**config.mk**
```make
export PLATFORM = ihp-sg13g2
export DESIGN_NAME = uart_rx_param_flat
export DESIGN_NICKNAME = d
export VERILOG_FILES = /design/src/rtl/uart_rx_param_if.sv /design/src/rtl/uart_rx_param.sv /design/src/flat_wrapper.sv
export SDC_FILE = /design/constraint.sdc
export NUM_CORES = 1
export LEC_CHECK = 0
export BUFFER_PORTS_ARGS = -buffer_cell sg13g2_buf_1
export CAP_MARGIN = 10
export CORE_MARGIN = 20
export CORE_UTILIZATION = 57
export CTS_CLUSTER_SIZE = 5
export DETAILED_ROUTE_END_ITERATION = 10
export PLACE_DENSITY = 0.78
export SKIP_CTS_REPAIR_TIMING = 1
export SYNTH_ARGS = -nofsm -noshare
export SYNTH_HDL_FRONTEND = slang
export SYNTH_SLANG_ARGS = --single-unit
```
**constraint.sdc**
```tcl
create_clock -name clk -period 2.2 [get_ports clk]
set_clock_uncertainty 0.2 [all_clocks]
set_input_delay 0.22 -clock clk [delete_from_list [all_inputs] [get_ports clk]]
set_output_delay 0.22 -clock clk [all_outputs]
set_load 0.02 [all_outputs]
```
**src/rtl/uart_rx_param_if.sv**
```systemverilog
// Receive-side bus for uart_rx_param: word handshake, error pulses, busy and FSM state.
// The receiver drives through the master modport; the consumer uses the slave modport.
interface uart_rx_param_if #(
  parameter int DATA_BITS = 8
);
  // Handshake: a word transfers on every clk edge where rx_valid and rx_ready are both 1.
  // rx_valid never drops while a word is pending, and rx_dout is stable until it is taken.
  logic [DATA_BITS-1:0] rx_dout;
  logic                 rx_valid;
  logic                 rx_ready;
  logic                 parity_err;
  logic                 frame_err;
  logic                 overrun;
  logic                 busy;
  logic [2:0]           dbg_state;

  modport master (
    output rx_dout, rx_valid, parity_err, frame_err, overrun, busy, dbg_state,
    input  rx_ready
  );

  modport slave (
    input  rx_dout, rx_valid, parity_err, frame_err, overrun, busy, dbg_state,
    output rx_ready
  );
endinterface

```
**src/rtl/uart_rx_param.sv**
```systemverilog
// Parametrised serial receiver: mid-bit sampling, glitch-rejecting start detect, parity/frame/overrun flags.
// Define UART_RX_FIFO_EN to replace the single holding register with a 4-entry FIFO.
module uart_rx_param #(
  parameter int CLKS_PER_BIT = 10_000_000,
  parameter int DATA_BITS    = 8,
  parameter int PARITY_MODE  = 0,
  parameter int IDLE_HIGH    = 0
) (
  input  logic           clk,
  input  logic           rst,
  input  logic           rx_line,
  uart_rx_param_if.master bus
);

  localparam int   CW        = $clog2(CLKS_PER_BIT);
  localparam int   BW        = $clog2(DATA_BITS);
  localparam logic STOP_LVL  = (IDLE_HIGH != 0);
  localparam logic START_LVL = ~STOP_LVL;
  localparam logic PAR_WANT  = (PARITY_MODE == 1);
  localparam logic [CW-1:0] HALF_M1 = CW'(CLKS_PER_BIT / 2 - 1);
  localparam logic [CW-1:0] FULL_M1 = CW'(CLKS_PER_BIT - 1);
  localparam logic [BW-1:0] LAST_BIT = BW'(DATA_BITS - 1);

  typedef enum logic [2:0] {
    IDLE      = 3'd0,
    START     = 3'd1,
    DATA      = 3'd2,
    PARITY    = 3'd3,
    STOP      = 3'd4,
    WAIT_IDLE = 3'd5
  } state_t;

  state_t               state;
  logic [1:0]           sync_q;
  logic                 rx_s;
  logic [CW-1:0]        cnt;
  logic [BW-1:0]        bit_idx;
  logic [DATA_BITS-1:0] shreg;
  logic                 par_bad;
  logic                 busy_q;
  logic                 perr_q;
  logic                 ferr_q;
  logic                 ovr_q;
  logic                 tick;
  logic                 push;
  logic                 pop;

  always_ff @(posedge clk or posedge rst) begin
    if (rst) sync_q <= {2{STOP_LVL}};
    else     sync_q <= {sync_q[0], rx_line};
  end
  assign rx_s = sync_q[1];

  // The first sample lands half a bit after the edge; later ones a whole bit apart.
  assign tick = (cnt == ((state == START) ? HALF_M1 : FULL_M1));
  assign push = (state == STOP) && tick && (rx_s == STOP_LVL) && !par_bad;

  always_ff @(posedge clk or posedge rst) begin
    if (rst) begin
      state   <= IDLE;
      cnt     <= '0;
      bit_idx <= '0;
      shreg   <= '0;
      par_bad <= 1'b0;
      busy_q  <= 1'b0;
      perr_q  <= 1'b0;
      ferr_q  <= 1'b0;
    end else begin
      perr_q <= 1'b0;
      ferr_q <= 1'b0;
      if (state == IDLE || state == WAIT_IDLE || tick) cnt <= '0;
      else                                            cnt <= cnt + CW'(1);
      case (state)
        IDLE: begin
          if (rx_s == START_LVL) begin
            state   <= START;
            busy_q  <= 1'b1;
            bit_idx <= '0;
            par_bad <= 1'b0;
          end
        end
        START: begin
          if (tick) begin
            if (rx_s == START_LVL) begin
              state <= DATA;
            end else begin
              state  <= IDLE;
              busy_q <= 1'b0;
            end
          end
        end
        DATA: begin
          if (tick) begin
            shreg[bit_idx] <= rx_s;
            if (bit_idx == LAST_BIT) state <= (PARITY_MODE != 0) ? PARITY : STOP;
            else                     bit_idx <= bit_idx + BW'(1);
          end
        end
        PARITY: begin
          if (tick) begin
            par_bad <= ((^shreg) ^ rx_s) != PAR_WANT;
            state   <= STOP;
          end
        end
        STOP: begin
          if (tick) begin
            if (rx_s != STOP_LVL) begin
              ferr_q <= 1'b1;
              state  <= WAIT_IDLE;
            end else begin
              perr_q <= par_bad;
              state  <= IDLE;
              busy_q <= 1'b0;
            end
          end
        end
        WAIT_IDLE: begin
          // A held break yields one frame error; re-arm only once the line goes idle.
          if (rx_s == STOP_LVL) begin
            state  <= IDLE;
            busy_q <= 1'b0;
          end
        end
        default: begin
          state  <= IDLE;
          busy_q <= 1'b0;
        end
      endcase
    end
  end

`ifdef UART_RX_FIFO_EN
  logic [DATA_BITS-1:0] mem [4];
  logic [1:0]           wr_ptr;
  logic [1:0]           rd_ptr;
  logic [2:0]           count;
  logic                 full;
  logic                 do_wr;

  assign full  = (count == 3'd4);
  assign pop   = (count != 3'd0) && bus.rx_ready;
  assign do_wr = push && (!full || pop);

  always_ff @(posedge clk or posedge rst) begin
    if (rst) begin
      for (int i = 0; i < 4; i++) mem[i] <= '0;
      wr_ptr <= '0;
      rd_ptr <= '0;
      count  <= '0;
      ovr_q  <= 1'b0;
    end else begin
      ovr_q <= push && full && !pop;
      if (do_wr) begin
        mem[wr_ptr] <= shreg;
        wr_ptr      <= wr_ptr + 2'd1;
      end
      if (pop) rd_ptr <= rd_ptr + 2'd1;
      count <= count + {2'b00, do_wr} - {2'b00, pop};
    end
  end

  assign bus.rx_valid = (count != 3'd0);
  assign bus.rx_dout  = mem[rd_ptr];
`else
  logic [DATA_BITS-1:0] dout_q;
  logic                 valid_q;

  assign pop = valid_q && bus.rx_ready;

  always_ff @(posedge clk or posedge rst) begin
    if (rst) begin
      dout_q  <= '0;
      valid_q <= 1'b0;
      ovr_q   <= 1'b0;
    end else begin
      ovr_q <= 1'b0;
      if (push) begin
        // A full register that is not being drained keeps its word; the new one is lost.
        if (!valid_q || pop) begin
          dout_q  <= shreg;
          valid_q <= 1'b1;
        end else begin
          ovr_q <= 1'b1;
        end
      end else if (pop) begin
        valid_q <= 1'b0;
      end
    end
  end

  assign bus.rx_valid = valid_q;
  assign bus.rx_dout  = dout_q;
`endif

  assign bus.busy       = busy_q;
  assign bus.parity_err = perr_q;
  assign bus.frame_err  = ferr_q;
  assign bus.overrun    = ovr_q;
  assign bus.dbg_state  = state;

endmodule
```
**src/flat_wrapper.sv**
```systemverilog
// flat-port wrapper written by rule: the top's interface ports become plain ports
module uart_rx_param_flat 
#(
  parameter int CLKS_PER_BIT = 10_000_000,
  parameter int DATA_BITS    = 8,
  parameter int PARITY_MODE  = 0,
  parameter int IDLE_HIGH    = 0
)
  (clk, rst, rx_line, bus_rx_dout, bus_rx_valid, bus_parity_err, bus_frame_err, bus_overrun, bus_busy, bus_dbg_state, bus_rx_ready);
  uart_rx_param_if #(.DATA_BITS(DATA_BITS)) bus_i ();
  input  logic clk;
  input  logic rst;
  input  logic rx_line;
  output wire logic [$bits(bus_i.rx_dout)-1:0] bus_rx_dout;
  output wire logic [$bits(bus_i.rx_valid)-1:0] bus_rx_valid;
  output wire logic [$bits(bus_i.parity_err)-1:0] bus_parity_err;
  output wire logic [$bits(bus_i.frame_err)-1:0] bus_frame_err;
  output wire logic [$bits(bus_i.overrun)-1:0] bus_overrun;
  output wire logic [$bits(bus_i.busy)-1:0] bus_busy;
  output wire logic [$bits(bus_i.dbg_state)-1:0] bus_dbg_state;
  input wire logic [$bits(bus_i.rx_ready)-1:0] bus_rx_ready;
  assign bus_rx_dout = bus_i.rx_dout;
  assign bus_rx_valid = bus_i.rx_valid;
  assign bus_parity_err = bus_i.parity_err;
  assign bus_frame_err = bus_i.frame_err;
  assign bus_overrun = bus_i.overrun;
  assign bus_busy = bus_i.busy;
  assign bus_dbg_state = bus_i.dbg_state;
  assign bus_i.rx_ready = bus_rx_ready;
  uart_rx_param #(.CLKS_PER_BIT(CLKS_PER_BIT), .DATA_BITS(DATA_BITS), .PARITY_MODE(PARITY_MODE), .IDLE_HIGH(IDLE_HIGH)) u_core (.clk(clk), .rst(rst), .rx_line(rx_line), .bus(bus_i));
endmodule
```
==> impl_metrics.py, run 1 <==
metrics = {
    "outcome": {
        "outcome": "complete, but fails checks",
        "failed_checks": "negative hold slack",
    },
    "timing": {
        "fanout_violations": 0,
        "setup_viol": 0,
        "finalSetupTns_ps": 0,
        "post-route-period-util_pct": 84.2,
        "slew_violations": 0,
        "final.hold.worst_slack_ps": -2.62,
        "hold_violations": 1,
        "relSlewSlack_pct": 85.3,
        "fin_crit_ps": 1850,
        "fmax_ghz": 0.540,
        "grt_setup_unrepaired": "no",
        "worst_pin_slew_ps": 368,
    },
    "route": {
        "viasPerCell": 6.21,
        "wire_per_inst_um": 23.3,
        "final_antenna_net_count": 0,
        "num_vias": 2036,
        "wirelength_um": 7630,
        "drtPass1Iterations": 4,
        "drc": 0,
        "first_iter_violations": 90,
    },
    "global_routing": {
        "antenna_found_initial": 0,
        "grt_usage_pct": 6.12,
        "grt_max_degree": 9,
        "grt_pass1_wl_um": 12200,
        "first_global_vias": 2048,
        "globalRouteOverflowTotal": 0,
    },
    "critical_path": {
        "ff2ff_path_depth": 6,
        "end_kind": "flip-flop",
        "crit_path_top_delay_cell": "nand4_1",
        "path_depth": 6,
        "slowest_delay_ps": 350,
        "crit_end": "u_core.shreg[3]",
        "worstReg2RegEnd": "u_core.shreg[3]",
        "r2r_slack_ps": 350,
        "r2r_start": "u_core.cnt[0]",
        "critPathBufInv": 0,
        "critPathRequiredTime_ps": 2120,
        "start_kind": "flip-flop",
        "path_cells": "nand4_1 > nor2_1 > nand2_1 > nor4_2 > and4_1 > mux2_1",
        "crit_family": "simple AND/OR/NAND/NOR gates",
        "arrival_ps": 1770,
        "critical_path.startpoint": "u_core.cnt[0]",
        "critical_path_class": "reg -> reg",
        "crit_fanout": 6,
    },
    "flow_run": {
        "drv_cap": 0,
    },
    "clocking": {
        "cts.sinks": 54,
        "htree_levels": 3,
        "cts_buffers": 9,
        "clk_latency_ps": 230,
        "clk_pin_slew_worst_paths_ps": 50,
        "cts_root_buf": "buf_4",
        "clock_path_buffers": 2,
        "cts_tree": "done",
    },
    "min_path": {
        "worstHoldPathType": "reg -> reg",
        "holdCritStartpoint": "u_core.sync_q[0]",
        "holdPathStages": 0,
    },
    "pwr": {
        "p_leak_nw": 216,
        "power_density_mw_per_mm2": 352,
        "ir_drop_mv": 2.75,
        "fin_total_pwr_w": 0.00189,
    },
    "final_layout": {
        "layout_common_cells": "dfrbpq_1, nor2_1, buf_1",
        "syn2layout_area_growth_pct": 7.35,
        "nNetsFinal": 332,
        "postLayoutCoreUtil_pct": 63.4,
        "diodes": 0,
        "drive_gt1_share_pct": 4.88,
        "final_common_cell": "dfrbpq_1",
        "layout.cells.non_filler": 328,
    },
    "die": {
        "coreArea_mm2": 0.00849,
        "tap_cells": 0,
        "pin_count": 20,
        "fp.dieH_um": 134,
        "die-area_mm2": 0.0179,
        "row_count": 24,
        "initial_core_util_pct": 59.0,
        "die_w_um": 134,
    },
    "yosys": {
        "synth_nets": 289,
        "ys_seq_area_share_pct": 52.8,
        "ys.flop_type": "dfrbpq_1",
        "ys_types": 31,
        "synth_warnings": 1,
        "synth_cells": 285,
        "avgSynthCellArea_um2": 17.6,
        "synth_area_mm2": 0.00501,
        "ys_ff_latch": 54,
    },
    "placed_design": {
        "placed_cells": 316,
        "place_hpwl_um": 5870,
        "gp_congestion": 0.454,
        "io_buffers": 19,
    },
}
## area by class of cell
class / count / area [µm²]
inverter: 16 / 87.1
clock inverter: 2 / 10.9
sequential: 54 / 2650
clock buffer: 9 / 131
timing repair buffer: 41 / 308
multi-input combinational: 206 / 2200
fill: 428 / 3110
## worst register-to-register path: cells and delay by family (launching register included)
family,cells,stage delay [ps]
muxes,1,160
and+or+nand+nor,5,1140
DFF,1,230
## synth_stat cells, types with 5 or more instances
master	number	area share, %
dfrbpq_1	54	53
nor2_1	42	6.1
xnor2_1	22	6.4
nand2_1	21	3.0
nand3_1	21	3.8
nand4_1	19	4.1
inv_1	16	1.7
mux2_1	16	5.8
nor3_1	11	2.0
xor2_1	10	2.9
nand2b_1	7	1.3
and2_1	6	1.1
nor4_1	6	1.3
buf_2	5	0.91
o21ai_1	5	0.91
## state kept, by name, indices dropped and copies added (netlist names)
register	flops
u_core.cnt	24
u_core.bus.rx_dout	8
u_core.shreg	8
u_core.bit_idx	3
u_core.bus.dbg_state	3
u_core.sync_q	2
u_core.bus.busy	1
u_core.bus.frame_err	1
u_core.bus.overrun	1
u_core.bus.parity_err	1
u_core.bus.rx_valid	1
u_core.par_bad	1
## per-stage QoR
stage                     setup WS, ps  instance area, µm²
after global placement             440                5220
after global routing               232                5380
after detailed placement           352                5220
after CTS                          334                5360
final                              348                5380
after floorplan                    588                5010
## how the worst min path moves through the flow
stage	endpoint	slack [ps]
floorplan	u_core.sync_q[1]	-20
finish	u_core.sync_q[1]	-3
CTS	u_core.sync_q[0]	-150
global placement	u_core.sync_q[1]	-20
detailed placement	u_core.sync_q[1]	-20
global route	u_core.bus.overrun	1
## where the power goes
group / switching [W] / internal, W
sequential: 0.0000358 / 0.00140
clock: 0.000197 / 0.000154
combinational: 0.0000582 / 0.0000496
total: 0.000291 / 0.00160
## logic make-up after synthesis
logic type	after synthesis	synth area share, %
flip-flops	54	52.8
XOR/XNOR	32	9.27
AND/OR/NAND/NOR	146	26.2
multiplexers	16	5.79
AO/OA/AOI/OAI	12	2.57
buffers and inverters	25	3.37
## per-layer routing
metal	GRT usage, %	part of all wire, %	wire length, µm
Metal2	17.1	57	4370
Metal3	8.41	40	3030
Metal4	0.107	3.0	229
Metal5	0	0	0
No activity file was read; power rests on OpenSTA's default activity.
==> run 2: changes to the inputs <==
clock period = 1.8 ns   (was 2.2 ns; I/O delays follow)
==> run 2 against run 1 <==
The run now ends clean; register-to-register slack worse by 220 ps; sequential share of layout area is 0.54 points lower; largest power group unchanged; fmax is 11% higher; sequential cell count stayed put; sequential power is 22% higher; highest routed layer is now Metal5.
==> impl_metrics.py, run 2 (synthesis gave the netlist of run 1 again) <==
metrics = {
    "placed_design": {
        "dp_slack_ps": 164,
        "placed_cell_area_mm2": 0.00527,
        "place_hpwl_um": 5880,
        "placed_cells": 322,
        "gp_congestion": 0.454,
        "io_buffers": 19,
    },
    "final_layout": {
        "layout_common_cells": "dfrbpq_1, buf_1, nor2_1",
        "largest_register_ffs": 24,
        "multi_input_area_mm2": 0.00220,
        "fin_area_mm2": 0.00544,
        "layout.cells.non_filler": 335,
        "diodes": 0,
        "num-fill-cells": 432,
        "drive_gt1_share_pct": 4.78,
        "syn2layout_area_growth_pct": 8.54,
        "nNetsFinal": 339,
        "final_common_cell": "dfrbpq_1",
        "top_register": "u_core.cnt",
        "seq_area_mm2": 0.00265,
    },
    "route": {
        "first_iter_violations": 102,
        "wl_metal3_um": 3050,
        "viasPerCell": 6.18,
        "wire_per_inst_um": 22.6,
        "dr_wl_metal4_um": 220,
        "drtPass1Iterations": 5,
        "final_antenna_net_count": 0,
        "wl_metal2_um": 4260,
        "drc": 0,
        "wirelength_um": 7580,
        "num_vias": 2069,
        "top_layer": "Metal5",
    },
    "die": {
        "initial_core_util_pct": 59.0,
        "die_w_um": 134,
        "fp.dieH_um": 134,
        "row_count": 24,
        "pin_count": 20,
        "coreArea_mm2": 0.00849,
        "tap_cells": 0,
        "die-area_mm2": 0.0179,
    },
    "timing": {
        "fin_crit_ps": 1670,
        "grt_setup_unrepaired": "no",
        "fmax_ghz": 0.599,
        "finalSetupTns_ps": 0,
        "post-route-period-util_pct": 92.8,
        "relSlewSlack_pct": 89.7,
        "setup_viol": 0,
        "worst_pin_slew_ps": 257,
        "fanout_violations": 0,
        "hold_violations": 0,
        "slew_violations": 0,
        "setup_slack_ps": 130,
    },
    "global_routing": {
        "grt_usage_pct": 6.14,
        "grt_max_degree": 9,
        "first_global_vias": 2040,
        "globalRouteOverflowTotal": 0,
        "antenna_found_initial": 0,
        "grt_pass1_wl_um": 12400,
    },
    "critical_path": {
        "arrival_ps": 1580,
        "critPathRequiredTime_ps": 1710,
        "critical_path.startpoint": "u_core.cnt[10]",
        "start_kind": "flip-flop",
        "r2r_start": "u_core.cnt[10]",
        "end_kind": "flip-flop",
        "crit_fanout": 8,
        "critical_path_class": "reg -> reg",
    },
    "pwr": {
        "p_leak_nw": 214,
        "fin_total_pwr_w": 0.00232,
        "ir_drop_mv": 3.76,
        "power_density_mw_per_mm2": 426,
    },
    "clocking": {
        "cts_root_buf": "buf_4",
        "cts.sinks": 54,
        "htree_levels": 3,
        "clk_latency_ps": 230,
        "cts_tree": "done",
        "clock_path_buffers": 2,
        "cts_buffers": 9,
        "clk_pin_slew_worst_paths_ps": 50,
    },
    "min_path": {
        "worstHoldPathType": "reg -> reg",
        "holdCritStartpoint": "u_core.sync_q[0]",
    },
    "outcome": {
        "outcome": "finished, final reports clean",
    },
    "flow_run": {
        "drv_cap": 0,
    },
}
==> run 2: cell count changes in the layout (fill, tap and decap cells not counted), sizes merged <==
cell and change:
dlygate4sd3 +1, buf +6
==> run 2: path summary, 6_finish.rpt <==
path                                                 to  slack, ps  depth (start not counted)
worst max-delay path                    u_core.shreg[4]        130                          7
worst min-delay path                   u_core.sync_q[1]        0.2                          0
worst max register to register          u_core.shreg[4]        130                          7
worst min register to register         u_core.sync_q[1]        0.2                          0
max in group asynchronous       u_core.bus.dbg_state[0]        930                          4
min in group asynchronous                u_core.cnt[14]        170                          3
==> run 2: critical path, cell delays in order (launching register included) <==
cell and delay, ps:
dfrbpq_1 220, nand2_1 100, nor4_1 240, nand4_1 180
a21oi_2 130, buf_1 170, nand4_1 160, mux2_1 160
==> run 2: cell type report <==
cell class              instances  share of cell area (%)
flip-flops and latches         54                    48.6
multi-input cells             206                    40.4
repair buffers                 48                    6.77
clock buffers                   9                    2.40
inverters                      16                    1.60
clock inverters                 2                   0.200
==> run 2: metrics by stage <==
stage / hold slack (ps) / utilization (%)
3_5_place_dp: -9.81 / 62.0
6_report: 0.247 / 64.1
5_1_grt: 3.38 / 64.1
2_1_floorplan: -16.4 / -
3_3_place_gp: -13.5 / 62.0
4_1_cts: -186 / 63.7
==> run 2: power breakdown <==
group / switching, W / internal (W)
Clock: 0.000241 / 0.000188
Sequential: 0.0000455 / 0.00171
Combinational: 0.0000690 / 0.0000635
==> run 2: per-layer routing <==
| metal | vias up | global-route usage, % |
|---|---|---|
| Metal5 | - | 0 |
| Metal4 | 7 | 0.0803 |
| Metal3 | 41 | 8.43 |
| Metal2 | 901 | 17.2 |
| Metal1 | 1120 | - |
